--- config.mk ---
export PLATFORM = ihp-sg13g2
export DESIGN_NAME = seven_seg_scanner_flat
export DESIGN_NICKNAME = d
export VERILOG_FILES = /design/src/rtl/seven_seg_scanner_if.sv /design/src/rtl/seven_seg_scanner.sv /design/src/flat_wrapper.sv
export SDC_FILE = /design/constraint.sdc
export NUM_CORES = 1
export LEC_CHECK = 0
export BUFFER_PORTS_ARGS = -buffer_cell sg13g2_buf_4
export CAP_MARGIN = 25
export CORE_AREA = 25 25 184 187
export DETAILED_ROUTE_END_ITERATION = 8
export DIE_AREA = 0 0 209 212
export HOLD_SLACK_MARGIN = 0.02
export SYNTH_ARGS = -nofsm -noshare
export SYNTH_HDL_FRONTEND = slang
export SYNTH_SLANG_ARGS = --single-unit
--- constraint.sdc ---
create_clock -name clk_100mhz -period 1.46 [get_ports clk_100mhz]
set_input_delay 0.219 -clock clk_100mhz [delete_from_list [all_inputs] [get_ports clk_100mhz]]
set_output_delay 0.219 -clock clk_100mhz [all_outputs]
set_load 0.005 [all_outputs]
--- src/rtl/seven_seg_scanner_if.sv ---
// Display-side bundle for the stopwatch's 7-segment scanner.
// The master drives the BCD time digits and the adjust status, and it receives the
// active-low segment, decimal-point and anode drives.
interface seven_seg_scanner_if;
  logic [3:0] bcd_min_tens;
  logic [3:0] bcd_min_ones;
  logic [3:0] bcd_sec_tens;
  logic [3:0] bcd_sec_ones;
  logic       is_adj;
  logic       is_sel_sec;
  logic [6:0] seg;
  logic       dp;
  logic [3:0] an;

  modport master (
    output bcd_min_tens, bcd_min_ones, bcd_sec_tens, bcd_sec_ones,
    output is_adj, is_sel_sec,
    input  seg, dp, an
  );

  modport slave (
    input  bcd_min_tens, bcd_min_ones, bcd_sec_tens, bcd_sec_ones,
    input  is_adj, is_sel_sec,
    output seg, dp, an
  );
endinterface

--- src/rtl/seven_seg_scanner.sv ---
// Four-digit, common-anode, time-multiplexed 7-segment driver for the stopwatch.
// Each digit slot starts with GUARD cycles where every anode is off, to stop ghosting.
// All four digits are captured together at each frame boundary, so a frame never mixes
// two stopwatch states. In adjust mode the selected field blinks.
// The outputs are registered one clock after counter, index and phase state.
module seven_seg_scanner #(
  parameter int unsigned REFRESH_DIV = 100000,
  parameter int unsigned BLINK_DIV   = 25000000,
  parameter int unsigned GUARD       = 2
) (
  input  logic               clk_100mhz,
  input  logic               rst_n,
  seven_seg_scanner_if.slave disp
);

  localparam int unsigned RW = (REFRESH_DIV > 1) ? $clog2(REFRESH_DIV) : 1;
  localparam int unsigned BW = (BLINK_DIV > 1) ? $clog2(BLINK_DIV) : 1;
  localparam logic [RW-1:0] REFRESH_LAST = RW'(REFRESH_DIV - 1);
  localparam logic [BW-1:0] BLINK_LAST   = BW'(BLINK_DIV - 1);
  localparam logic [RW-1:0] GUARD_CNT    = RW'(GUARD);

  typedef enum logic {
    PH_ON  = 1'b0,
    PH_OFF = 1'b1
  } phase_t;

  logic [RW-1:0]   refresh_cnt;
  logic [1:0]      idx;
  logic [3:0][3:0] snap;
  logic [BW-1:0]   blink_cnt;
  phase_t          phase;
  phase_t          phase_nxt;

  logic            refresh_tc;
  logic            blink_tc;
  logic            field_sel;
  logic            blank;
  logic [3:0]      an_d;
  logic [6:0]      seg_d;
  logic            dp_d;
  logic [3:0]      an_q;
  logic [6:0]      seg_q;
  logic            dp_q;

  assign refresh_tc = (refresh_cnt == REFRESH_LAST);
  assign blink_tc   = (blink_cnt == BLINK_LAST);

  // Active-low decode: {G,F,E,D,C,B,A}; non-BCD codes show a dash.
  function automatic logic [6:0] seg_decode(input logic [3:0] d);
    logic [6:0] s;
    case (d)
      4'd0:    s = 7'b1000000;
      4'd1:    s = 7'b1111001;
      4'd2:    s = 7'b0100100;
      4'd3:    s = 7'b0110000;
      4'd4:    s = 7'b0011001;
      4'd5:    s = 7'b0010010;
      4'd6:    s = 7'b0000010;
      4'd7:    s = 7'b1111000;
      4'd8:    s = 7'b0000000;
      4'd9:    s = 7'b0010000;
      default: s = 7'b0111111;
    endcase
    return s;
  endfunction

  // Slot timer, digit index and frame-boundary snapshot of all four digits.
  always_ff @(posedge clk_100mhz or negedge rst_n) begin
    if (!rst_n) begin
      refresh_cnt <= '0;
      idx         <= '0;
      snap        <= '0;
    end else if (refresh_tc) begin
      refresh_cnt <= '0;
      idx         <= idx + 2'd1;
      if (idx == 2'd3)
        snap <= {disp.bcd_min_tens, disp.bcd_min_ones, disp.bcd_sec_tens, disp.bcd_sec_ones};
    end else begin
      refresh_cnt <= refresh_cnt + RW'(1);
    end
  end

  // Blink half-period counter; runs only while adjusting.
  always_ff @(posedge clk_100mhz or negedge rst_n) begin
    if (!rst_n)
      blink_cnt <= '0;
    else if (!disp.is_adj || blink_tc)
      blink_cnt <= '0;
    else
      blink_cnt <= blink_cnt + BW'(1);
  end

  // Blink phase register.
  always_ff @(posedge clk_100mhz or negedge rst_n) begin
    if (!rst_n)
      phase <= PH_ON;
    else
      phase <= phase_nxt;
  end

  // Blink phase next-state: forced on outside adjust mode, toggles each half-period.
  always_comb begin
    phase_nxt = phase;
    if (!disp.is_adj)
      phase_nxt = PH_ON;
    else if (blink_tc)
      phase_nxt = (phase == PH_ON) ? PH_OFF : PH_ON;
  end

  // Next display drive from current slot state, the snapshot and live status.
  always_comb begin
    an_d      = '1;
    seg_d     = '1;
    dp_d      = 1'b1;
    field_sel = disp.is_sel_sec ? (idx < 2'd2) : (idx >= 2'd2);
    blank     = (refresh_cnt < GUARD_CNT) ||
                (disp.is_adj && (phase == PH_OFF) && field_sel);
    if (!blank) begin
      an_d  = ~(4'b0001 << idx);
      seg_d = seg_decode(snap[idx]);
      dp_d  = (idx != 2'd2);
    end
  end

  // Registered display outputs; idle (all off) in reset.
  always_ff @(posedge clk_100mhz or negedge rst_n) begin
    if (!rst_n) begin
      an_q  <= '1;
      seg_q <= '1;
      dp_q  <= 1'b1;
    end else begin
      an_q  <= an_d;
      seg_q <= seg_d;
      dp_q  <= dp_d;
    end
  end

  assign disp.an  = an_q;
  assign disp.seg = seg_q;
  assign disp.dp  = dp_q;

endmodule
--- src/flat_wrapper.sv ---
// flat-port wrapper written by rule: the top's interface ports become plain ports
module seven_seg_scanner_flat 
#(
  parameter int unsigned REFRESH_DIV = 100000,
  parameter int unsigned BLINK_DIV   = 25000000,
  parameter int unsigned GUARD       = 2
)
  (clk_100mhz, rst_n, disp_bcd_min_tens, disp_bcd_min_ones, disp_bcd_sec_tens, disp_bcd_sec_ones, disp_is_adj, disp_is_sel_sec, disp_seg, disp_dp, disp_an);
  seven_seg_scanner_if disp_i ();
  input  logic clk_100mhz;
  input  logic rst_n;
  input wire logic [$bits(disp_i.bcd_min_tens)-1:0] disp_bcd_min_tens;
  input wire logic [$bits(disp_i.bcd_min_ones)-1:0] disp_bcd_min_ones;
  input wire logic [$bits(disp_i.bcd_sec_tens)-1:0] disp_bcd_sec_tens;
  input wire logic [$bits(disp_i.bcd_sec_ones)-1:0] disp_bcd_sec_ones;
  input wire logic [$bits(disp_i.is_adj)-1:0] disp_is_adj;
  input wire logic [$bits(disp_i.is_sel_sec)-1:0] disp_is_sel_sec;
  output wire logic [$bits(disp_i.seg)-1:0] disp_seg;
  output wire logic [$bits(disp_i.dp)-1:0] disp_dp;
  output wire logic [$bits(disp_i.an)-1:0] disp_an;
  assign disp_i.bcd_min_tens = disp_bcd_min_tens;
  assign disp_i.bcd_min_ones = disp_bcd_min_ones;
  assign disp_i.bcd_sec_tens = disp_bcd_sec_tens;
  assign disp_i.bcd_sec_ones = disp_bcd_sec_ones;
  assign disp_i.is_adj = disp_is_adj;
  assign disp_i.is_sel_sec = disp_is_sel_sec;
  assign disp_seg = disp_i.seg;
  assign disp_dp = disp_i.dp;
  assign disp_an = disp_i.an;
  seven_seg_scanner #(.REFRESH_DIV(REFRESH_DIV), .BLINK_DIV(BLINK_DIV), .GUARD(GUARD)) u_core (.clk_100mhz(clk_100mhz), .rst_n(rst_n), .disp(disp_i));
endmodule
=== Word level (Yosys, flattened, before mapping) ===
Memories as Yosys holds them, arrays and structs flattened.
Cells that the tools add are included.

* Logic and storage cells: 43
* RAM bits: 0
* Memories: 1
* Register bits after elaboration: 73
* ROM bits: 112
* Input port bits: 20
* Output and inout bits: 12
* Latch bits: 0

{| class="wikitable"
|+ Memory list
! name !! words !! width !! read ports !! clocked after memory_dff !! write ports !! line !! source
|-
| (name not given) || 16 || 7 || 1 || 0 || 0 || seven_seg_scanner.sv:51 || <nowiki>case (d)</nowiki>
|}

* Muxes and demuxes: 11
* Bitwise logic cells: 1
* Shift operators: 1
* Multipliers: 0
* Reduce and logical (&&, ||, !) cells: 6
* $add $sub $neg: 3
* Div/mod/pow operators: 0
* Equality and inequality tests: 5
* Magnitude comparators: 4

{| class="wikitable"
|+ Operators by type and width
! operator !! count
|-
| 25-bit by 1-bit adder with 25-bit output (second input constant) || 1
|-
| 25-bit equality test (second input constant) || 1
|-
| 25-bit two-way mux || 1
|-
| 17-bit by 1-bit adder with 17-bit output (second input constant) || 1
|-
| 17-bit equality test (second input constant) || 1
|-
| 17-bit by 2-bit less-than comparator with 1-bit output (second input constant) || 1
|-
| 17-bit two-way mux || 1
|-
| 4-bit binary-select mux with 2-bit select || 1
|-
| 4-bit two-way mux || 2
|-
| 7-bit two-way mux || 1
|-
| 1-bit two-way mux || 5
|-
| 4-bit inverter || 1
|-
| 1-bit by 2-bit left shift with 4-bit output (first input constant) || 1
|-
| 2-bit by 3-bit less-than comparator with 1-bit output (second input constant) || 1
|-
| 2-bit by 1-bit adder with 2-bit output (second input constant) || 1
|-
| 2-bit equality test (second input constant) || 1
|-
| 2-bit greater-or-equal comparator (second input constant) || 1
|-
| 1-bit logical AND || 2
|-
| 1-bit logical OR || 2
|-
| 2-bit less-than comparator (second input constant) || 1
|-
| 2-bit by 1-bit inequality test with 1-bit output (second input constant) || 1
|-
| 2-bit inequality test (second input constant) || 1
|-
| 2-bit AND reduction || 1
|-
| 1-bit logical NOT || 1
|}

=== Depth between registers and ports, before layout ===
Gate-level depths: netlist of run 1.

* Depth in word-level cells: 5
* Gate-level depth with buffers: 8
* Depth with buffers taken out: 5

=== Worst setup path before layout of run 1 ===
Ideal clock, no wire load.

* Path type: register to register
* From: register u_core.refresh_cnt[0]
* To: register u_core.snap[12] (netlist bit)
* Arrival time: 1.215 ns
* Stages on the path, launching flop included: 9
* Slack: 0.124 ns
* Clock period less this slack: 1.336 ns
* Setup time: 0.122 ns
* Buffers on the path: 3
* Required time: 1.338 ns
* Cells stage by stage: dfrbpq_1 and4_1 and2_2 and4_1 buf_8 nor2b_2 buf_8 buf_16 mux2_1

* Longest elaborated chain between the ends: 2

{| class="wikitable"
|+ Ends and longest elaborated chain
! element !! line !! source
|-
| from (decl) || seven_seg_scanner.sv:27 || <nowiki>logic [RW-1:0] refresh_cnt;</nowiki>
|-
| from (signal assigned) || seven_seg_scanner.sv:79 || <nowiki>refresh_cnt <= refresh_cnt + RW'(1);</nowiki>
|-
| 17-bit equality test || seven_seg_scanner.sv:45 || <nowiki>assign refresh_tc = (refresh_cnt == REFRESH_LAST);</nowiki>
|-
| 2-bit AND reduction (no source line) || n/a ||
|-
| to (signal assigned) || seven_seg_scanner.sv:77 || <nowiki>snap <= {disp.bcd_min_tens, disp.bcd_min_ones, disp.bcd_sec_tens, disp.bcd_sec_ones};</nowiki>
|-
| to (decl) || seven_seg_scanner.sv:29 || <nowiki>logic [3:0][3:0] snap;</nowiki>
|}

No other way between the ends.
A chain may end at the register's enable or synchronous reset.

=== Worst setup path after layout of run 1 ===
* From: register u_core.refresh_cnt[5]
* To: register u_core.snap[13] (netlist bit)

The elaborated chain is that of the path after synthesis.

==> results.py, run 1 <==
metrics = {
    "place": {
        "placed_area_mm2": 0.00675,
        "gp_congestion": 0.501,
        "hpwlAfterDp_mm": 7.42,
        "dp_cells": 370,
        "port_buffers": 31,
    },
    "route": {
        "drt_iter0_drc": 110,
        "wl_per_cell_um": 24.1,
        "antenna_left": 0,
        "viasPerCell": 5.85,
        "drc": 0,
        "routed_wirelength_mm": 9.79,
        "firstDrtPassIters": 4,
        "vias": 2375,
    },
    "global_route": {
        "grt_pass1_wl_mm": 16.1,
        "grt_start_max_net_pins": 17,
        "grt_pass1_vias": 2619,
        "antenna_found_initial": 0,
        "grtUsageTotal": 0.0315,
        "globalRouteOverflowTotal": 0,
    },
    "logic_synthesis": {
        "ys_seq_area_frac": 0.571,
        "synth_flop_cell": "dfrbpq_1",
        "avgSynthCellArea_um2": 19.7,
        "ys_warn_count": 1,
        "synth_top_area_cell": "dfrbpq_1",
        "yosysTopAreaCellShare": 0.571,
        "syn_nets": 334,
        "ys_types": 32,
        "syn_area_mm2": 0.00617,
        "ys_seq_elements": 72,
        "netlist_instances": 314,
        "ys_top_cells_by_area": "dfrbpq_1, xnor2_1, mux2_1",
    },
    "critical_path": {
        "max_stage_delay_ps": 220,
        "r2r_cells": 7,
        "path_buf_inv": 2,
        "crit_end": "u_core.snap[13]$_DFFE_PN0P_",
        "r2r_start": "u_core.refresh_cnt[5]$_DFF_PN0_",
        "arrival_ps": 1560,
        "crit_slowest_cell": "or4_1",
        "critPathCaptureType": "flop",
        "worstSetupStartpoint": "u_core.refresh_cnt[5]$_DFF_PN0_",
        "worstPathRequired_ps": 1640,
        "r2r_end": "u_core.snap[13]$_DFFE_PN0P_",
        "cp_cell_sequence": "or4_1, nor4_2, and4_1, nor2b_2, buf_8, buf_1, mux2_1",
        "critical-path-top-delay-family": "simple AND/OR/NAND/NOR gates",
        "cp-start-kind": "flop",
        "crit_path_max_fanout": 5,
        "critPathKind": "flop to flop",
        "worst-path-stages": 7,
        "rrSetupSlack_ps": 80,
    },
    "timing": {
        "fin_tns_setup_ps": 0,
        "tightestPinTransition_ps": 269,
        "finalHoldViolCount": 0,
        "drv_fanout": 1,
        "period_share": 0.942,
        "skew_ps": 13.9,
        "layout_min_cycle_time_ps": 1380,
        "drv_slew": 0,
        "setup_viol": 0,
        "slew_headroom": 0.893,
        "holdWs_ps": 100,
        "fmax_mhz": 727,
        "rsz0062_at_grt": "no",
    },
    "run": {
        "drv_cap": 0,
    },
    "finish": {
        "area.growth.synth_to_final_pct": 24.2,
        "drive_gt1_frac": 0.145,
        "nets": 420,
        "instances_no_fill": 406,
        "final_area_mm2": 0.00767,
        "n_antenna_cell": 0,
    },
    "run_status": {
        "status": "finished with violations",
        "failed_checks": "fanout limit",
    },
    "pwr": {
        "leakagePower_nw": 1140,
        "p_per_area_mw_per_mm2": 656,
        "ir_worst_vdd_mv": 12.3,
    },
    "clock_network": {
        "cts_root_buf": "buf_8",
        "clk_pin_slew_ps": 30,
        "numCtsBuffers": 17,
        "clock_latency_ps": 300,
        "cts_tree": "done",
        "cts_max_level": 4,
        "cts_buffer_depth": 2,
        "clock-sinks": 72,
        "ctsHoldBuffers": 0,
    },
    "die": {
        "std_cell_rows": 42,
        "dieArea_mm2": 0.0443,
        "tap_cells": 0,
        "dieHeight_um": 212,
        "core-area_mm2": 0.0251,
        "die_w_um": 209,
        "ios": 32,
        "start_util": 0.246,
    },
    "worst_hold_path": {
        "hold_path.class": "primary input to flop",
    },
}
routing by layer:
metal | vias up | wire [um] | global-route usage
Metal4 | 0 | 28 | 0
Metal5 | - | 0 | 0
Metal3 | 14 | 4370 | 0.0515
Metal1 | 1284 | - | -
Metal2 | 1077 | 5400 | 0.0772
power by group:
group	switching, mW	internal [mW]	total (mW)
registers	0.00484	2.64	2.64
clock network	0.660	1.65	2.31
logic	0.0405	0.0365	0.0770
worst min path at each step:
stage	from	endpoint	slack, ps	cells after the start
6_report	disp_is_adj	u_core.blink_cnt[4]$_DFF_PN0_	100	2
5_1_grt	disp_bcd_min_tens[2]	u_core.snap[14]$_DFFE_PN0P_	80	2
4_1_cts	disp_is_adj	u_core.blink_cnt[4]$_DFF_PN0_	80	2
3_5_place_dp	u_core.refresh_cnt[13]$_DFF_PN0_	u_core.refresh_cnt[13]$_DFF_PN0_	280	1
3_3_place_gp	u_core.refresh_cnt[3]$_DFF_PN0_	u_core.refresh_cnt[3]$_DFF_PN0_	290	1
2_1_floorplan	u_core.refresh_cnt[13]$_DFF_PN0_	u_core.refresh_cnt[13]$_DFF_PN0_	270	1
area by class of cell:
class | instances | area, um2
fill | 1636 | 17500
multi-input combinational | 204 | 2340
inverter | 24 | 131
clock buffer | 17 | 749
clock inverter | 8 | 43.5
timing repair buffer | 81 | 873
sequential | 72 | 3530
cell families after synthesis:
group	Yosys count	share of synthesized area
AND/OR/NAND/NOR	130	0.187
buffers and inverters	38	0.0500
flip-flops	72	0.571
XOR/XNOR	43	0.101
AO/OA/AOI/OAI	10	0.0159
multiplexers	21	0.0746
per-stage QoR:
step	util	worst slack [ps]	power [mW]
2_1_floorplan	-	124	2.68
3_3_place_gp	0.268	95.8	2.74
3_5_place_dp	0.268	-143	2.74
4_1_cts	0.300	23.2	5.08
5_1_grt	0.305	3.92	5.16
6_report	0.305	84.6	5.03
what timing repair did:
item                       in CTS  in global routing
pin swaps                       0                  4
resized for setup               1                  5
setup endpoints to repair       8                 31
setup buffers                   1                 11
cloned                          0                  0
cells in the final DEF (no fill, tap or decap), drive strengths merged:
master   n
nand4    7
and4     3
nand2b   2
nor3    11
nand3   13
a21oi    3
a221oi   1
o21ai    5
nor2b    5
mux4     4
nand2   25
or2      2
nor4    12
dfrbpq  72
mux2    17
nor2    39
and3     2
or4      2
xnor2   29
nand3b   1
a22oi    1
inv     32
buf     98
and2     5
or3      1
xor2    14
cells in the mapped netlist (2+ instances only):
cell      count
or4_1         2
xnor2_1      29
xor2_1       14
nand3_1      13
and2_1        4
nand4_1       7
and3_1        2
mux2_1       17
mux4_1        4
buf_8         2
buf_2         3
dfrbpq_1     72
nor2_1       39
nor4_1       11
and4_1        3
nor3_1       11
nand2_1      25
o21ai_1       5
buf_1         8
or2_1         2
nand2b_1      2
inv_1        24
nor2b_1       4
a21oi_1       3
flip-flops by register name, indices dropped and copies added (netlist names):
| signal | cells |
|---|---|
| u_core.snap | 16 |
| u_core.phase | 1 |
| u_core.idx | 2 |
| u_core.disp.seg | 7 |
| u_core.blink_cnt | 25 |
| u_core.disp.an | 4 |
| u_core.refresh_cnt | 17 |
No activity file was read; power rests on OpenSTA's default activity.
==> run 2, diff against run 1 <==
ABC_AREA = 1   (was not set)
CORE_AREA = 25 25 180 183   (was 25 25 184 187)
DIE_AREA = 0 0 205 208   (was 0 0 209 212)
==> run 2 against run 1 <==
Compared with the run above:
- the run ends with fanout limit, setup timing unresolved
- clock skew decreased by 7.4 ps
- utilization rose by 1.8 points
- global-route usage increased by 0.14 points
- critical path depth is 4 higher
- die area is 3.8% lower
- synthesized cell count grew 5.1%
- total power is 2.2% higher
- cell count rose by 13%
- fmax down 11%
==> results.py, run 2 <==
metrics = {
    "run_status": {
        "status": "finished with violations",
        "failed_checks": "fanout limit, setup timing",
    },
    "finish": {
        "layout_common_cells": "buf_1, dfrbpq_1, inv_1, nor2_1, buf_4",
        "biggestRegsByFlops": "u_core.blink_cnt: 25 flops, u_core.refresh_cnt: 17 flops, u_core.snap: 16 flops",
        "drive_gt1_frac": 0.207,
        "nets": 472,
        "largest_register": "u_core.blink_cnt",
        "n_antenna_cell": 0,
        "instances_no_fill": 458,
        "largest_reg_flops": 25,
        "area.growth.synth_to_final_pct": 32.2,
    },
    "die": {
        "start_util": 0.244,
        "ios": 32,
        "dieHeight_um": 208,
        "tap_cells": 0,
        "dieArea_mm2": 0.0426,
        "die_w_um": 205,
        "std_cell_rows": 41,
        "core-area_mm2": 0.0240,
    },
    "global_route": {
        "globalRouteOverflowTotal": 0,
        "grtUsageTotal": 0.0328,
        "grt_pass1_vias": 2654,
        "grt_pass1_wl_mm": 16.0,
        "grt_start_max_net_pins": 17,
        "antenna_found_initial": 0,
    },
    "critical_path": {
        "cp-start-kind": "flop",
        "crit_slowest_cell": "dfrbpq_2",
        "worstPathRequired_ps": 1620,
        "arrival_ps": 1700,
        "path_buf_inv": 1,
        "critical-path-top-delay-family": "simple AND/OR/NAND/NOR gates",
        "worstSetupStartpoint": "u_core.blink_cnt[0]$_DFF_PN0_",
        "path_common_cell": "nor3_2",
        "r2r_start": "u_core.blink_cnt[0]$_DFF_PN0_",
        "crit_path_max_fanout": 4,
        "critPathCaptureType": "flop",
        "critPathKind": "flop to flop",
        "max_stage_delay_ps": 190,
        "cp_cell_sequence": "nand2_2, nor3_2, nand4_1, nor3_2, nand3_1, nor3_2, nand3_1, buf_2, nor3_2, nand2b_1, a21oi_1",
    },
    "logic_synthesis": {
        "synth-compound-area-share": 0.0331,
        "synth_flop_cell": "dfrbpq_1",
        "syn_nets": 350,
        "netlist_instances": 330,
        "synth_top_area_cell": "dfrbpq_1",
        "avgSynthCellArea_um2": 17.7,
        "syn_area_mm2": 0.00585,
        "synth_comb_area_leader": "simple AND/OR/NAND/NOR gates",
        "yosysTopAreaCellShare": 0.603,
        "synthSimpleGateAreaFrac": 0.230,
        "synth-xor-area-share": 0.0322,
        "ys_warn_count": 1,
        "ys_top_cells_by_area": "dfrbpq_1, nor2_1, mux2_1",
        "ys_seq_area_frac": 0.603,
        "ys_types": 27,
        "synth.most_common_cell": "dfrbpq_1",
        "synthMuxAreaShare": 0.0496,
        "ys_seq_elements": 72,
        "netlist_top_cells_count": "dfrbpq_1, inv_1, nor2_1",
    },
    "timing": {
        "rsz0062_at_grt": "yes",
        "setup_viol": 8,
        "tightestPinTransition_ps": 233,
        "period_share": 1.05,
        "layout_min_cycle_time_ps": 1540,
        "drv_fanout": 1,
        "worst_slack_ps": -78.2,
        "fmax_mhz": 650,
        "drv_slew": 0,
        "fin_tns_setup_ps": -351,
        "holdWs_ps": 117,
        "skew_ps": 6.54,
        "finalHoldViolCount": 0,
        "slew_headroom": 0.907,
    },
    "place": {
        "gp_congestion": 0.480,
        "dp_cells": 403,
        "hpwlAfterDp_mm": 7.24,
        "port_buffers": 31,
    },
    "clock_network": {
        "numCtsBuffers": 17,
        "cts_tree": "done",
        "cts_root_buf": "buf_8",
        "cts_max_level": 4,
        "clock_latency_ps": 290,
        "clk_pin_slew_ps": 30,
        "clock-sinks": 72,
        "cts_buffer_depth": 2,
        "ctsHoldBuffers": 0,
    },
    "route": {
        "drt_iter0_drc": 54,
        "routed_wirelength_mm": 9.68,
        "viasPerCell": 5.50,
        "antenna_left": 0,
        "vias": 2520,
        "drc": 0,
        "wl_per_cell_um": 21.1,
        "firstDrtPassIters": 4,
    },
    "pwr": {
        "leakagePower_nw": 1060,
        "p_per_area_mw_per_mm2": 665,
        "ir_worst_vdd_mv": 13.2,
    },
    "worst_hold_path": {
        "min-delay-start": "disp_bcd_sec_ones[0]",
        "hold_path.class": "primary input to flop",
    },
    "run": {
        "drv_cap": 0,
    },
}
==> run 2: cell types whose count changed in the layout (fill, tap and decap cells not counted), sizes merged, moves of 8 or more <==
cell | previous run | this run
buf | 98 | 124
inv | 32 | 59
nand2 | 25 | 37
nor2 | 39 | 47
nor3 | 11 | 31
xnor2 | 29 | 8
xor2 | 14 | 5
==> run 2: what timing repair did <==
action	CTS	global route
pin swaps	3	13
setup buffers	24	15
gates resized for setup	6	23
gates cloned	0	0
setup endpoints to repair	7	39
==> run 2: metrics by stage <==
| stage | util | power [mW] | setup WS (ps) | area, um2 |
|---|---|---|---|---|
| finish | 0.323 | 5.15 | -78.2 | 7740 |
| global route | 0.323 | 5.29 | -199 | 7740 |
| CTS | 0.318 | 5.19 | -41.6 | 7620 |
| detailed placement | 0.277 | 2.85 | -68.7 | 6630 |
| global placement | 0.277 | 2.85 | 1.73 | 6630 |
| floorplan | - | 2.75 | -68.3 | 5870 |
==> run 2: cell families (layout without fill, tap and decap cells) <==
kind of cell | Yosys count | in the layout
AOI/OAI and AO/OA | 19 | 19
muxes | 16 | 16
buffers and inverters | 55 | 183
DFF | 72 | 72
and+or+nand+nor | 155 | 155
xor gates and xnor gates | 13 | 13
==> run 2: final cells by class <==
cell class,instances,area [um2]
Sequential cell,72,3530
Multi-Input combinational cell,203,2110
Timing Repair Buffer,107,1020
Clock buffer,17,749
Fill cell,1554,16200
Clock inverter,8,43.5
Inverter,51,283
==> run 2: path summary, 6_finish.rpt <==
path / end / slack (ps) / depth (start not counted)
max in group asynchronous: u_core.blink_cnt[14]$_DFF_PN0_ / 880 / 3
min in group asynchronous: u_core.snap[8]$_DFFE_PN0P_ / 130 / 1
worst min register to register: u_core.blink_cnt[21]$_DFF_PN0_ / 280 / 2
worst max register to register: u_core.blink_cnt[20]$_DFF_PN0_ / -80 / 11
worst min-delay path: u_core.snap[0]$_DFFE_PN0P_ / 120 / 2
worst max-delay path: u_core.blink_cnt[20]$_DFF_PN0_ / -80 / 11
==> run 2: per-layer routing <==
metal	wire length, um	track usage	part of all wire	vias up
Metal5	0	0	0	-
Metal4	128	0	0.013	0
Metal3	4200	0.0537	0.43	28
Metal2	5350	0.0808	0.55	1117
Metal1	-	-	-	1375
==> run 2: report_power, final <==
| group | internal [mW] | switching (mW) |
|---|---|---|
| sequential | 2.68 | 0.0115 |
| combinational | 0.0725 | 0.0686 |
| clock | 1.65 | 0.660 |
==> run 3, diff against run 2 <==
TNS_END_PERCENT = 30   (was not set)
==> run 3 against run 2 <==
Compared with the run above:
- the run still ends with fanout limit, setup timing unresolved
- flip-flop and latch count stayed put
- clock skew is 0.69 ps higher
- global-route usage hardly changed
- clock-buffer cell count stayed put
- combinational power is 4% lower
- hold slack worse by 2.3 ps
- largest cell class unchanged
- first-iteration DRC count is 59% higher
- final area is 2.4% lower
- fmax is 3.9% higher
==> results.py, run 3 (synthesis gave the netlist of run 2 again) <==
metrics = {
    "die": {
        "start_util": 0.244,
        "tap_cells": 0,
        "dieHeight_um": 208,
        "ios": 32,
        "core-area_mm2": 0.0240,
        "dieArea_mm2": 0.0426,
        "std_cell_rows": 41,
        "die_w_um": 205,
    },
    "critical_path": {
        "critPathKind": "flop to flop",
        "max_stage_delay_ps": 190,
        "rrSetupSlack_ps": -20,
        "r2r_start": "u_core.blink_cnt[0]$_DFF_PN0_",
        "crit_slowest_cell": "dfrbpq_2",
        "worstPathRequired_ps": 1630,
        "r2r_end": "u_core.blink_cnt[24]$_DFF_PN0_",
        "worstSetupStartpoint": "u_core.blink_cnt[0]$_DFF_PN0_",
        "crit_end": "u_core.blink_cnt[24]$_DFF_PN0_",
        "arrival_ps": 1650,
        "cp-start-kind": "flop",
        "r2r_cells": 13,
        "cp_cell_sequence": "nand2_2, nor3_2, nand4_1, nor3_2, nand3_1, nor3_2, nand3_1, buf_1, nor2_2, nand3_1, nand2_1, nand2_1, nor2b_1",
        "critPathCaptureType": "flop",
        "crit_path_max_fanout": 3,
    },
    "pwr": {
        "p_per_area_mw_per_mm2": 682,
        "power.total_mw": 5.15,
        "ir_worst_vdd_mv": 21.6,
        "leakagePower_nw": 1070,
    },
    "timing": {
        "skew_ps": 7.23,
        "worst_slack_ps": -19.7,
        "fmax_mhz": 676,
        "layout_min_cycle_time_ps": 1480,
        "period_share": 1.01,
        "tightestPinTransition_ps": 382,
        "drv_slew": 0,
        "finalHoldViolCount": 0,
        "rsz0062_at_grt": "yes",
        "slew_headroom": 0.848,
        "fin_tns_setup_ps": -34.5,
        "setup_viol": 2,
        "drv_fanout": 1,
    },
    "finish": {
        "largest_register": "u_core.blink_cnt",
        "area.growth.synth_to_final_pct": 29.1,
        "nets": 451,
        "layout_common_cells": "dfrbpq_1, inv_1, buf_1, nor2_1, buf_4",
        "final_core_util": 0.315,
        "num-fill-cells": 1564,
        "n_antenna_cell": 0,
        "layout_commonest_cell": "dfrbpq_1",
        "drive_gt1_frac": 0.195,
        "biggestRegsByFlops": "u_core.blink_cnt: 25 flops, u_core.refresh_cnt: 17 flops, u_core.snap: 16 flops",
        "largest_reg_flops": 25,
    },
    "worst_hold_path": {
        "hold_path.class": "primary input to flop",
    },
    "route": {
        "wl_per_cell_um": 22.0,
        "viasPerCell": 5.59,
        "wl_metal3_mm": 4.24,
        "antenna_left": 0,
        "firstDrtPassIters": 4,
        "routed_wirelength_mm": 9.61,
        "topRoutingLayerUsed": "Metal4",
        "drc": 0,
        "vias": 2445,
        "wl_metal4_um": 100,
        "wl_metal2_mm": 5.27,
        "drt_iter0_drc": 86,
    },
    "clock_network": {
        "cts_root_buf": "buf_8",
        "clk_pin_slew_ps": 30,
        "clock-sinks": 72,
        "cts_max_level": 4,
        "clock_latency_ps": 290,
        "cts_tree": "done",
        "cts_buffer_depth": 2,
        "numCtsBuffers": 17,
    },
    "place": {
        "hpwlAfterDp_mm": 7.40,
        "pre_cts_slack_ps": -77.0,
        "port_buffers": 31,
        "gp_congestion": 0.487,
    },
    "run_status": {
        "status": "finished with violations",
        "failed_checks": "fanout limit, setup timing",
    },
    "global_route": {
        "globalRouteOverflowTotal": 0,
        "grt_start_max_net_pins": 17,
        "antenna_found_initial": 0,
        "grtUsageTotal": 0.0327,
        "grt_pass1_wl_mm": 15.6,
        "grt_pass1_vias": 2576,
    },
    "run": {
        "drv_cap": 0,
    },
}
run 3: changes by cell type in the layout (fill, tap and decap cells not counted), sizes merged:
cell  previous run  this run
buf            124       103
run 3: where the power goes:
| part | total [mW] | switching [mW] | internal, mW |
|---|---|---|---|
| combinational | 0.136 | 0.0660 | 0.0698 |
| sequential | 2.69 | 0.0119 | 2.68 |
| clock | 2.33 | 0.674 | 1.65 |
run 3: worst max-delay path, delay by kind of cell, from the launching register on:
| kind | cells | cell delay, ps |
|---|---|---|
| simple gates | 12 | 1050 |
| flops | 1 | 190 |
| buf+inv | 1 | 110 |
run 3: per-stage QoR:
stage,instance area [um2],hold slack (ps),std cells
2_1_floorplan,5860,246,330
3_3_place_gp,6600,277,400
3_5_place_dp,6600,275,400
4_1_cts,7450,92.6,429
5_1_grt,7560,87.0,437
6_report,7560,115,437
run 3: what timing repair did:
action,4_1_cts,5_1_grt
pin swaps,2,7
setup buffers,4,9
endpoints found under the setup margin,7,22
resized for setup,4,15
hold buffers,0,0
run 3: how the worst min path moves through the flow:
stage | slack [ps] | start | to | cells after the start
finish | 120 | disp_bcd_sec_ones[3] | u_core.snap[3]$_DFFE_PN0P_ | 2
floorplan | 250 | u_core.refresh_cnt[0]$_DFF_PN0_ | u_core.refresh_cnt[0]$_DFF_PN0_ | 1
detailed placement | 280 | u_core.blink_cnt[21]$_DFF_PN0_ | u_core.blink_cnt[21]$_DFF_PN0_ | 2
global placement | 280 | u_core.blink_cnt[21]$_DFF_PN0_ | u_core.blink_cnt[21]$_DFF_PN0_ | 2
global route | 90 | disp_bcd_min_ones[2] | u_core.snap[10]$_DFFE_PN0P_ | 2
CTS | 90 | disp_bcd_sec_ones[1] | u_core.snap[1]$_DFFE_PN0P_ | 2
run 3: metal layers:
layer   up-vias  global-route usage
Metal1     1336                   -
Metal2     1087              0.0825
Metal3       22              0.0518
Metal4        0                   0
Metal5        -                   0
run 3: cell type report:
type / instances / area (um2) / area share
inverter: 51 / 283 / 0.0375
timing repair buffer: 86 / 858 / 0.114
multi-input combinational: 203 / 2090 / 0.277
clock inverter: 8 / 43.5 / 0.00576
clock buffer: 17 / 749 / 0.0992
sequential: 72 / 3530 / 0.467
